**src/rtl/multi_cycle_ctrl.sv**
```systemverilog
// multi_cycle_ctrl
// Main control FSM for a multi-cycle MIPS datapath. It steps each instruction
// through fetch, decode, execute, memory and write-back, and drives the
// datapath mux selects, write enables and the 2-bit ALUop for the ALU control
// decoder. Memory states wait on mem_ready, so slow memory stretches them.
//
// Ports:
//   clk         system clock, rising edge
//   reset       synchronous active-high reset, forces state to IF
//   Op          instruction[31:26] from IR (only used in ID and MADR)
//   mem_ready   memory completes the current access this cycle
//   PCWrite, PCWriteCond, IorD, MemRead, MemWrite, IRWrite, MemtoReg,
//   RegDst, RegWrite, ALUSrcA, ALUSrcB[1:0], ALUop[1:0], PCSource[1:0]
//               datapath controls, combinational from state (+ mem_ready)
//   state       current state encoding (debug)
//   instr_done  one-cycle pulse on an instruction's final cycle
//   illegal_op  one-cycle pulse in ID on an unsupported opcode
module multi_cycle_ctrl (
  input  logic       clk,
  input  logic       reset,
  input  logic [5:0] Op,
  input  logic       mem_ready,
  output logic       PCWrite,
  output logic       PCWriteCond,
  output logic       IorD,
  output logic       MemRead,
  output logic       MemWrite,
  output logic       IRWrite,
  output logic       MemtoReg,
  output logic       RegDst,
  output logic       RegWrite,
  output logic       ALUSrcA,
  output logic [1:0] ALUSrcB,
  output logic [1:0] ALUop,
  output logic [1:0] PCSource,
  output logic [3:0] state,
  output logic       instr_done,
  output logic       illegal_op
);

  localparam logic [5:0] OP_R    = 6'b000000;
  localparam logic [5:0] OP_LW   = 6'b100011;
  localparam logic [5:0] OP_SW   = 6'b101011;
  localparam logic [5:0] OP_BEQ  = 6'b000100;
  localparam logic [5:0] OP_J    = 6'b000010;
  localparam logic [5:0] OP_ADDI = 6'b001000;

  typedef enum logic [3:0] {
    S_IF   = 4'd0,
    S_ID   = 4'd1,
    S_MADR = 4'd2,
    S_MRD  = 4'd3,
    S_MWB  = 4'd4,
    S_MWR  = 4'd5,
    S_REX  = 4'd6,
    S_RWB  = 4'd7,
    S_BEQ  = 4'd8,
    S_JMP  = 4'd9,
    S_AEX  = 4'd10,
    S_AWB  = 4'd11
  } state_t;

  state_t state_reg, state_next;

  // Next-state logic. Unused codes 12-15 fall into the default and recover to IF.
  always_comb begin
    state_next = S_IF;
    case (state_reg)
      S_IF:   state_next = mem_ready ? S_ID : S_IF;
      S_ID: begin
        case (Op)
          OP_LW, OP_SW: state_next = S_MADR;
          OP_R:         state_next = S_REX;
          OP_BEQ:       state_next = S_BEQ;
          OP_J:         state_next = S_JMP;
          OP_ADDI:      state_next = S_AEX;
          default:      state_next = S_IF;  // unsupported: NOP, PC already advanced
        endcase
      end
      S_MADR: state_next = (Op == OP_LW) ? S_MRD : S_MWR;
      S_MRD:  state_next = mem_ready ? S_MWB : S_MRD;
      S_MWB:  state_next = S_IF;
      S_MWR:  state_next = mem_ready ? S_IF : S_MWR;
      S_REX:  state_next = S_RWB;
      S_RWB:  state_next = S_IF;
      S_BEQ:  state_next = S_IF;
      S_JMP:  state_next = S_IF;
      S_AEX:  state_next = S_AWB;
      S_AWB:  state_next = S_IF;
      default: state_next = S_IF;
    endcase
  end

  always_ff @(posedge clk) begin
    if (reset) begin
      state_reg <= S_IF;
    end else begin
      state_reg <= state_next;
    end
  end

  assign state = state_reg;

  // Control outputs. Everything defaults to 0; each state raises only its own.
  always_comb begin
    PCWrite     = 1'b0;
    PCWriteCond = 1'b0;
    IorD        = 1'b0;
    MemRead     = 1'b0;
    MemWrite    = 1'b0;
    IRWrite     = 1'b0;
    MemtoReg    = 1'b0;
    RegDst      = 1'b0;
    RegWrite    = 1'b0;
    ALUSrcA     = 1'b0;
    ALUSrcB     = 2'b00;
    ALUop       = 2'b00;
    PCSource    = 2'b00;
    instr_done  = 1'b0;
    illegal_op  = 1'b0;
    case (state_reg)
      S_IF: begin
        // PC+4 is computed every fetch cycle but only committed with the IR
        MemRead = 1'b1;
        ALUSrcB = 2'b01;
        IRWrite = mem_ready;
        PCWrite = mem_ready;
      end
      S_ID: begin
        // Speculative branch target into ALUOut
        ALUSrcB = 2'b11;
        case (Op)
          OP_R, OP_LW, OP_SW, OP_BEQ, OP_J, OP_ADDI: illegal_op = 1'b0;
          default:                                   illegal_op = 1'b1;
        endcase
      end
      S_MADR: begin
        ALUSrcA = 1'b1;
        ALUSrcB = 2'b10;
      end
      S_MRD: begin
        MemRead = 1'b1;
        IorD    = 1'b1;
      end
      S_MWB: begin
        MemtoReg   = 1'b1;
        RegWrite   = 1'b1;
        instr_done = 1'b1;
      end
      S_MWR: begin
        // Request is held through wait cycles; memory commits on mem_ready
        MemWrite   = 1'b1;
        IorD       = 1'b1;
        instr_done = mem_ready;
      end
      S_REX: begin
        ALUSrcA = 1'b1;
        ALUop   = 2'b10;
      end
      S_RWB: begin
        RegDst     = 1'b1;
        RegWrite   = 1'b1;
        instr_done = 1'b1;
      end
      S_BEQ: begin
        ALUSrcA     = 1'b1;
        ALUop       = 2'b01;
        PCWriteCond = 1'b1;
        PCSource    = 2'b01;
        instr_done  = 1'b1;
      end
      S_JMP: begin
        PCWrite    = 1'b1;
        PCSource   = 2'b10;
        instr_done = 1'b1;
      end
      S_AEX: begin
        ALUSrcA = 1'b1;
        ALUSrcB = 2'b10;
      end
      S_AWB: begin
        RegWrite   = 1'b1;
        instr_done = 1'b1;
      end
      default: begin
      end
    endcase
  end

endmodule

```
**config.mk**
```make
export PLATFORM = ihp-sg13g2
export DESIGN_NAME = multi_cycle_ctrl
export DESIGN_NICKNAME = d
export VERILOG_FILES = /design/src/rtl/multi_cycle_ctrl.sv
export SDC_FILE = /design/constraint.sdc
export NUM_CORES = 1
export LEC_CHECK = 0
export BUFFER_PORTS_ARGS = -buffer_cell sg13g2_buf_2
export CAP_MARGIN = 20
export CORE_AREA = 35 35 98 101
export DETAILED_ROUTE_END_ITERATION = 7
export DIE_AREA = 0 0 133 136
export GPL_ROUTABILITY_DRIVEN = 0
export PLACE_DENSITY_LB_ADDON = 0.05
export SLEW_MARGIN = 20
export SYNTH_ARGS = -nofsm -noshare
export SYNTH_HDL_FRONTEND = slang
export SYNTH_SLANG_ARGS = --single-unit
```
**constraint.sdc**
```tcl
create_clock -name clk -period 1.4 [get_ports clk]
set_clock_uncertainty 0.05 [all_clocks]
set_input_delay 0 -clock clk [delete_from_list [all_inputs] [get_ports clk]]
set_output_delay 0 -clock clk [all_outputs]
set_load 0.01 [all_outputs]
```
==> results of run 1 <==
==> metal layers <==
metal   up-vias  track usage (%)  part of all wire (%)  wire (um)
Metal4        0                0                  0.46         15
Metal1      385                -                     -          -
Metal3        4             4.40                    52       1690
Metal5        -                0                     0          0
Metal2      317             5.27                    48       1570
==> final cells by class <==
type | count | area, um^2 | share of cell area (%)
sequential | 4 | 196 | 14.7
timing repair buffer | 37 | 325 | 24.4
inverter | 4 | 21.8 | 1.63
tie | 4 | 29.0 | 2.18
multi-input combinational | 74 | 735 | 55.1
clock buffer | 3 | 27.2 | 2.04
==> power by group <==
group | internal (mW) | switching (mW)
clock | 0.0417 | 0.0255
combinational | 0.0288 | 0.0366
sequential | 0.157 | 0.00270
total | 0.228 | 0.0649
==> worst max-delay path by stage <==
stage	from	end	depth (start not counted)
final	state[0]	illegal_op	5
after global routing	state[0]	illegal_op	5
after detailed placement	state[0]	state[0]	5
after global placement	state[2]	state[0]	6
after CTS	state[0]	illegal_op	5
after floorplan	state[0]	state[2]	5
==> cells in the final DEF, fill, tap and decap left out <==
cell type  count
buf_2         34
nor2_1        13
nor3_1        10
a21oi_1        8
buf_1          6
o21ai_1        5
inv_1          4
nand2b_1       4
nand2_1        4
nor4_1         4
a22oi_1        4
dfrbpq_1       4
tiehi          4
or2_1          3
nor4_2         3
nor2b_1        3
and2_1         3
a21o_1         2
xnor2_1        1
or3_1          1
xor2_1         1
nand3_1        1
or4_1          1
or2_2          1
mux2_1         1
and3_1         1
==> synth_stat cells, drive strengths merged <==
cell type  count  area, um^2
a21oi          8        72.6
and2           3        27.2
nor2b          3        27.2
nand2b         4        36.3
nor2          13        94.3
nor3          10        90.7
and3           1        12.7
nand3          1        9.07
mux2           1        18.1
inv            4        21.8
xnor2          1        14.5
buf            8         109
xor2           1        14.5
o21ai          5        45.4
nor4           7         109
a21o           2        25.4
nand2          4        29.0
or2            4        38.1
a22oi          4        43.4
or3            1        12.7
dfrbpq         4         196
or4            1        14.5
tiehi          1        7.26
==> cell families (layout without fill, tap and decap cells) <==
group | after synthesis | after routing | share of synthesized area, %
other | 1 | 4 | 0.679
buffers and inverters | 12 | 44 | 12.2
XOR/XNOR | 2 | 2 | 2.72
flip-flops | 4 | 4 | 18.3
multiplexers | 1 | 1 | 1.70
AO/OA/AOI/OAI | 19 | 19 | 17.5
AND/OR/NAND/NOR | 52 | 52 | 46.9
==> worst max-delay path: stages (launching register included) <==
cell and delay [ns]:
dfrbpq_1 0.26, buf_1 0.14, nor2b_1 0.20, nand2_1 0.09, nor4_1 0.16, buf_2 0.12
==> per-stage QoR <==
stage          setup slack [ns]  util [%]  power, mW  hold slack, ns  instance area [um^2]
3_5_place_dp              0.287      34.4      0.228           0.188                  1310
4_1_cts                   0.214      35.1      0.296          0.0485                  1330
6_report                  0.237      35.1      0.293          0.0557                  1330
2_1_floorplan             0.538         -      0.199          0.0229                  1090
5_1_grt                   0.126      35.1      0.309          0.0664                  1330
3_3_place_gp              0.298      34.4      0.228           0.187                  1310
==> results by group, run 1 <==
Status
  – Status: finished, final reports clean

Timing
  – Unrepaired setup endpoints after global routing: no
  – Pins over their slew limit: 0
  – Setup TNS: 0 ns
  – Worst-Margin Slew: 0.203 ns
  – Post-layout minimum cycle time: 1.16 ns
  – Peak Freq: 860 MHz
  – Hold Violations, Final: 0
  – Slew Limit Headroom: 91.9%
  – Fin crit share: 83.1%
  – Final setup vio count: 0
  – Max-fanout violation count: 0

Worst setup path
  – Worst R2R End: state[0]
  – Worst setup EP type: output pin
  – Worst setup SP type: flop
  – Kind of critical path: flop to output pin
  – Cells on worst reg2reg path: 5
  – Worst path required time: 1.35 ns
  – RR Startpoint: state[0]
  – Crit path arrival time: 1.11 ns
  – FF-to-FF setup slack: 0.29 ns
  – Crit path max fanout: 8

GRT
  – Tot GR Track Use: 2.40%
  – Initial antenna violation count: 0
  – Largest net degree at the start of global routing: 9
  – Global-route wire length before repair: 4.81 mm
  – Vias in the first global route: 755
  – Grt total ovfl: 0

Worst hold path
  – Min-delay src: reset
  – Worst hold stages: 3
  – Hold Path End: state[3]
  – Hold Crit Class: input pin to flop

Logic synthesis
  – Post-synth cell types: 28
  – Netlist Area Pre-Place: 1070 um^2
  – Number of synthesized register bits: 4
  – Mapped Cells: 91
  – Sequential element share of the synthesized area: 18.3%
  – Mean Syn Cell Area: 11.7 um^2
  – Synth Warn #: 1

Clocking
  – Clock-pin slew on the worst setup and hold paths: 0.03 ns
  – CTS tree: done
  – Clk Tree Root Cell: buf_2
  – Setup Buffers After CTS: 0
  – H-tree depth: 1
  – Clock sink count: 4
  – Longest Clk Path Bufs: 2
  – Num CTS Buffers: 3
  – Post_cts resized: 0
  – Insertion delay to the later sink of the worst-skew pair: 0.13 ns
  – Hold buffers post-CTS: 0

Floorplanning
  – Well tap count: 0
  – Die Height: 136 um
  – Placement Rows: 16
  – Core area: 3800 um^2
  – Die area: 18100 um^2
  – Ports: 31
  – Starting density of the core: 28.1%
  – Chip Width: 133 um

Route
  – Post-DRT Antenna Nets: 0
  – Drt wl/cell: 26.0 um
  – DRT Pass-1 Iters: 4
  – Vias per cell: 5.60
  – Drt initial violations: 29
  – Vias: 706
  – Final WL: 3.27 mm
  – DR DRC count: 0

Placement
  – Cell Count Post-Placement: 123
  – # port buffers: 30
  – Post-DP HPWL: 2.86 mm

Cells and area
  – Area Overhead vs Synth: 24.8%
  – # diodes: 0
  – Fin cells: 126
  – Layout Nets: 137
  – Largest register FFs: 4
  – Fill count: 277
  – Share of cells above drive strength 1: 30.2%

Pwr
  – PwrDens: 220 nW/um^2
  – Pleak: 155 nW
  – VDD IR max: 2.24 mV

Flow run
  – Maximum capacitance violations: 0
Power figures use the tool's default switching activity.
==> inputs of run 2 (changes only) <==
==> constraint.sdc (replaced) <==
create_clock -name clk -period 1.1 [get_ports clk]
set_clock_uncertainty 0.05 [all_clocks]
set_input_delay 0 -clock clk [delete_from_list [all_inputs] [get_ports clk]]
set_output_delay 0 -clock clk [all_outputs]
set_load 0.01 [all_outputs]
==> run 2 against run 1 <==
Net effect:
- sequential share of layout area down 0.063 points
- cell count is 1.6% higher
- largest cell class unchanged
- setup slack worse by 0.13 ns
- largest power group unchanged
==> results by group, run 2 (synthesis results as in run 1) <==
Route
  – Final WL: 3.43 mm (+4.7%)
  – DR DRC count: 0 (unchanged)
  – Vias: 704 (-0.28%)
  – Drt wl/cell: 26.8 um (+3.1%)
  – Drt initial violations: 22 (-24%)
  – Post-DRT Antenna Nets: 0 (unchanged)
  – DRT Pass-1 Iters: 2 (-2)
  – Vias per cell: 5.50 (-1.8%)

Floorplanning
  – Die area: 18100 um^2 (unchanged)
  – Placement Rows: 16 (unchanged)
  – Ports: 31 (unchanged)
  – Starting density of the core: 28.1% (unchanged)
  – Chip Width: 133 um (unchanged)
  – Well tap count: 0 (unchanged)
  – Core area: 3800 um^2 (unchanged)
  – Die Height: 136 um (unchanged)

Cells and area
  – Commonest non-fill, non-tap cell in the layout: buf_2
  – Largest register FFs: 4 (unchanged)
  – # diodes: 0 (unchanged)
  – Area Overhead vs Synth: 26.5%
  – Layout Nets: 139 (+1.5%)
  – Most frequent cells in the layout: buf_2, nor2_1, nor3_1
  – Share of cells above drive strength 1: 31.3% (+1.1 points)

Timing
  – Fin crit share: 90.1%
  – Final setup vio count: 0 (unchanged)
  – Peak Freq: 1010 MHz
  – Unrepaired setup endpoints after global routing: no
  – Worst-Margin Slew: 0.182 ns (-0.0210 ns)
  – Pins over their slew limit: 0 (unchanged)
  – Slew Limit Headroom: 92.7% (+0.84 points)
  – Setup TNS: 0 ns (unchanged)
  – Hold Violations, Final: 0 (unchanged)
  – Max-fanout violation count: 0 (unchanged)
  – Post-layout minimum cycle time: 0.992 ns

Clocking
  – Insertion delay to the later sink of the worst-skew pair: 0.14 ns (about the same)
  – Num CTS Buffers: 3 (unchanged)
  – Setup Buffers After CTS: 0 (unchanged)
  – Clock-pin slew on the worst setup and hold paths: 0.03 ns (about the same)
  – Longest Clk Path Bufs: 2 (unchanged)
  – H-tree depth: 1 (unchanged)
  – Clock sink count: 4 (unchanged)
  – Hold buffers post-CTS: 0 (unchanged)
  – CTS tree: done
  – Clk Tree Root Cell: buf_2

Placement
  – # port buffers: 30 (unchanged)
  – Post-DP HPWL: 3.00 mm (+4.7%)

GRT
  – Initial antenna violation count: 0 (unchanged)
  – Global-route wire length before repair: 5.16 mm (+7.3%)
  – Vias in the first global route: 755 (unchanged)
  – Largest net degree at the start of global routing: 9 (unchanged)
  – Grt total ovfl: 0 (unchanged)
  – Tot GR Track Use: 2.59% (+0.19 points)

Pwr
  – Power, Total: 380 uW (+30%)
  – PwrDens: 281 nW/um^2 (+28%)
  – VDD IR max: 2.18 mV (-2.4%)
  – Pleak: 154 nW (-0.51%)

Worst hold path
  – Hold Crit Class: input pin to flop

Worst setup path
  – Worst setup SP type: flop
  – Worst setup EP type: output pin
  – Worst path slowest cell: dfrbpq_1
  – Kind of critical path: flop to output pin
  – Bufs and invs on worst path: 2 (unchanged)
  – Crit path max fanout: 8 (unchanged)
  – Largest stage delay on the critical path: 0.22 ns (-0.04 ns)
  – Crit path top cell by count: buf_2
  – Worst path required time: 1.05 ns (-0.30 ns)
  – Top delay family on crit path: simple AND/OR/NAND/NOR gates
  – CP cell instances: buf_2 -> nor2_1 -> nand2_1 -> nor4_1 -> buf_2
  – Crit path arrival time: 0.94 ns (-0.17 ns)

Flow run
  – Maximum capacitance violations: 0 (unchanged)

Status
  – Status: finished, final reports clean
## run 2: changes by cell type in the layout (fill, tap and decap cells not counted), sizes merged
cell	change
buf	+2
## run 2: power breakdown
part | switching, mW | internal, mW
logic | 0.0485 | 0.0368
registers | 0.00196 | 0.200
clock network | 0.0389 | 0.0532
total | 0.0893 | 0.290
## run 2: worst paths after layout
| path | slack [ns] | end | depth (start not counted) | from |
|---|---|---|---|---|
| hold reg to reg | 0.44 | state[3] | 3 | state[1] |
| setup reg to reg | 0.15 | state[0] | 5 | state[0] |
| setup / recovery | 0.11 | illegal_op | 5 | state[3] |
| hold / removal | 0.03 | state[3] | 3 | reset |
## run 2: per-layer routing
metal	GRT usage (%)	share of wire (%)	wire [um]	vias to the layer above
Metal4	0	0.12	4	0
Metal3	4.38	50	1710	2
Metal5	0	0	0	-
Metal1	-	-	-	389
Metal2	6.19	50	1720	313
## run 2: cell type report
class	instances	area, um^2
Multi-Input combinational cell	74	735
Clock buffer	3	27.2
Inverter	4	21.8
Timing Repair Buffer	39	341
Sequential cell	4	198
Fill cell	280	2450
Tie cell	4	29.0
## run 2: timing repair
action,CTS,global route
setup endpoints to repair,0,1
endpoints found under the hold margin,0,0
gates resized for setup,0,1
## run 2: stage by stage
step / instances / instance area (um^2) / setup WS (ns) / utilization [%] / hold WS, ns
2_1_floorplan: 94 / 1090 / 0.238 / - / 0.0229
3_3_place_gp: 125 / 1320 / 0.0731 / 34.8 / 0.182
3_5_place_dp: 125 / 1320 / 0.105 / 34.8 / 0.178
4_1_cts: 128 / 1350 / 0.0400 / 35.5 / 0.0281
5_1_grt: 128 / 1350 / 0.0144 / 35.5 / 0.0417
6_report: 128 / 1350 / 0.108 / 35.5 / 0.0334
## run 2: worst register-to-register path: stages (launching register included)
cell      delay [ns]
dfrbpq_1        0.21
buf_1           0.16
and2_1          0.13
mux2_1          0.10
a22oi_1         0.09
a21oi_1         0.09
==> inputs of run 3 (changes only) <==
--- a/config.mk
+++ b/config.mk
@@ -12,6 +12,7 @@
 export DIE_AREA = 0 0 133 136
 export GPL_ROUTABILITY_DRIVEN = 0
 export PLACE_DENSITY_LB_ADDON = 0.05
+export REMOVE_ABC_BUFFERS = 1
 export SLEW_MARGIN = 20
 export SYNTH_ARGS = -nofsm -noshare
 export SYNTH_HDL_FRONTEND = slang
==> run 3 against run 2 <==
Net effect:
- via count increased by 2.1%
- register-to-register slack got worse by 0.03 ns
- design area increased by 2.0%
- power decreased by 0.72%
- global-route usage decreased by 0.055 points
- maximum frequency decreased by 1.2%
- sequential power about the same
- utilization increased by 0.72 points
- combinational power increased by 1%
- worst hold slack got worse by 0.0017 ns
- first-iteration DRC count increased by 130%
- critical path type unchanged
==> results by group, run 3 (synthesis results as in run 1) <==
Status
  – Status: finished, final reports clean

Clocking
  – CTS tree: done
  – H-tree depth: 1 (unchanged)
  – Setup Buffers After CTS: 0 (unchanged)
  – Post_cts resized: 0 (unchanged)
  – Hold buffers post-CTS: 0 (unchanged)
  – Num CTS Buffers: 3 (unchanged)
  – Clock-pin slew on the worst setup and hold paths: 0.03 ns (about the same)
  – Longest Clk Path Bufs: 2 (unchanged)
  – Clock sink count: 4 (unchanged)
  – Insertion delay to the later sink of the worst-skew pair: 0.14 ns (about the same)
  – Clk Tree Root Cell: buf_2

Pwr
  – PwrDens: 273 nW/um^2 (-2.7%)
  – Reg power frac: 53.8% (+0.6 points)
  – VDD IR max: 2.06 mV (-5.7%)
  – Power share of the combinational group: 22.9% (+0.4 points)
  – Switch share: 22.5% (-1.0 points)
  – Internal Pwr Total: 292 uW (+0.63%)
  – Clock power share: 23.3% (-1.0 points)
  – Switch Pwr: 84.8 uW (-5.1%)
  – Power, Total: 377 uW (-0.72%)
  – Pleak: 152 nW (-1.5%)

Timing
  – Setup TNS: 0 ns (unchanged)
  – Hold Violations, Final: 0 (unchanged)
  – Unrepaired setup endpoints after global routing: no
  – Peak Freq: 997 MHz (-1.2%)
  – Pins over their slew limit: 0 (unchanged)
  – Post-layout minimum cycle time: 1.00 ns (+0.0117 ns)
  – Slew Limit Headroom: 92.7% (about the same)
  – Final setup vio count: 0 (unchanged)
  – Max-fanout violation count: 0 (unchanged)
  – Fin crit share: 91.2% (+1.1 points)
  – Worst-Margin Slew: 0.182 ns (-0.000193 ns)

GRT
  – Tot GR Track Use: 2.53% (-0.055 points)
  – Global-route wire length before repair: 4.92 mm (-4.7%)
  – Initial antenna violation count: 0 (unchanged)
  – Vias in the first global route: 731 (-3.2%)
  – Largest net degree at the start of global routing: 9 (unchanged)
  – Grt total ovfl: 0 (unchanged)

Worst setup path
  – Crit path max fanout: 7 (-1)
  – FF-to-FF setup slack: 0.12 ns (-0.03 ns)
  – Worst path required time: 1.05 ns (about the same)
  – Kind of critical path: flop to output pin
  – Worst setup EP type: output pin
  – Crit path arrival time: 0.95 ns (about the same)
  – Worst setup SP type: flop

Floorplanning
  – Ports: 31 (unchanged)
  – Starting density of the core: 28.1% (unchanged)
  – Placement Rows: 16 (unchanged)
  – Die area: 18100 um^2 (unchanged)
  – Die Height: 136 um (unchanged)
  – Well tap count: 0 (unchanged)
  – Core area: 3800 um^2 (unchanged)
  – Chip Width: 133 um (unchanged)

Route
  – Drt initial violations: 51 (+130%)
  – DRT Pass-1 Iters: 3 (+1)
  – Final WL: 3.51 mm (+2.4%)
  – Vias: 719 (+2.1%)
  – Drt wl/cell: 26.8 um (about the same)
  – Post-DRT Antenna Nets: 0 (unchanged)
  – Vias per cell: 5.49 (-0.21%)
  – DR DRC count: 0 (unchanged)

Cells and area
  – Finished Core Util: 36.3% (+0.72 points)
  – Share of cells above drive strength 1: 32.1% (+0.81 points)
  – Area Overhead vs Synth: 29.0%
  – Largest register FFs: 4 (unchanged)
  – Commonest non-fill, non-tap cell in the layout: buf_2
  – Most frequent cells in the layout: buf_2, nor2_1, nor3_1
  – # diodes: 0 (unchanged)
  – Layout Nets: 142 (+2.2%)

Placement
  – Post-DP HPWL: 3.03 mm (+1.1%)
  – # port buffers: 30 (unchanged)

Flow run
  – Maximum capacitance violations: 0 (unchanged)

Worst hold path
  – Hold Crit Class: input pin to flop
[run 3: power by group through the flow]
stage,clock [mW],sequential [mW],combinational [mW]
2_1_floorplan,0,0.207,0.0385
3_3_place_gp,0,0.204,0.0869
3_5_place_dp,0,0.204,0.0870
4_1_cts,0.0907,0.202,0.0874
5_1_grt,0.0978,0.203,0.0954
6_report,0.0878,0.203,0.0864
[run 3: final timing paths]
kind | startpoint | endpoint | depth (start not counted)
setup / recovery | state[0] | PCWrite | 5
hold reg to reg | state[1] | state[1] | 2
setup reg to reg | state[2] | state[2] | 5
hold / removal | reset | state[3] | 3
[run 3: layer usage]
layer | GRT usage (%) | routed length, um | vias to the layer above
Metal1 | - | - | 394
Metal4 | 0 | 5 | 0
Metal5 | 0 | 0 | -
Metal3 | 4.18 | 1630 | 4
Metal2 | 6.19 | 1880 | 321
[run 3: layout make-up]
class                      count  area [um^2]
clock buffer                   3         27.2
fill                         285         2420
inverter                       4         21.8
multi-input combinational     74          738
sequential                     4          198
tie                            4         29.0
timing repair buffer          42          365
[run 3: critical path, cell delays in order, from the launching register on]
cell and delay (ns):
dfrbpq_1 0.21, buf_2 0.12, buf_1 0.12, nor4_2 0.17, or2_1 0.11, buf_2 0.08
[run 3: stage by stage]
stage / instance area [um^2] / cells / hold WS, ns / setup slack (ns)
floorplan: 982 / 86 / 0.0229 / 0.135
finish: 1380 / 131 / 0.0317 / 0.0968
CTS: 1370 / 131 / 0.0255 / 0.0547
global route: 1380 / 131 / 0.0268 / 0.000175
detailed placement: 1340 / 128 / 0.171 / 0.0848
global placement: 1340 / 128 / 0.171 / 0.0614
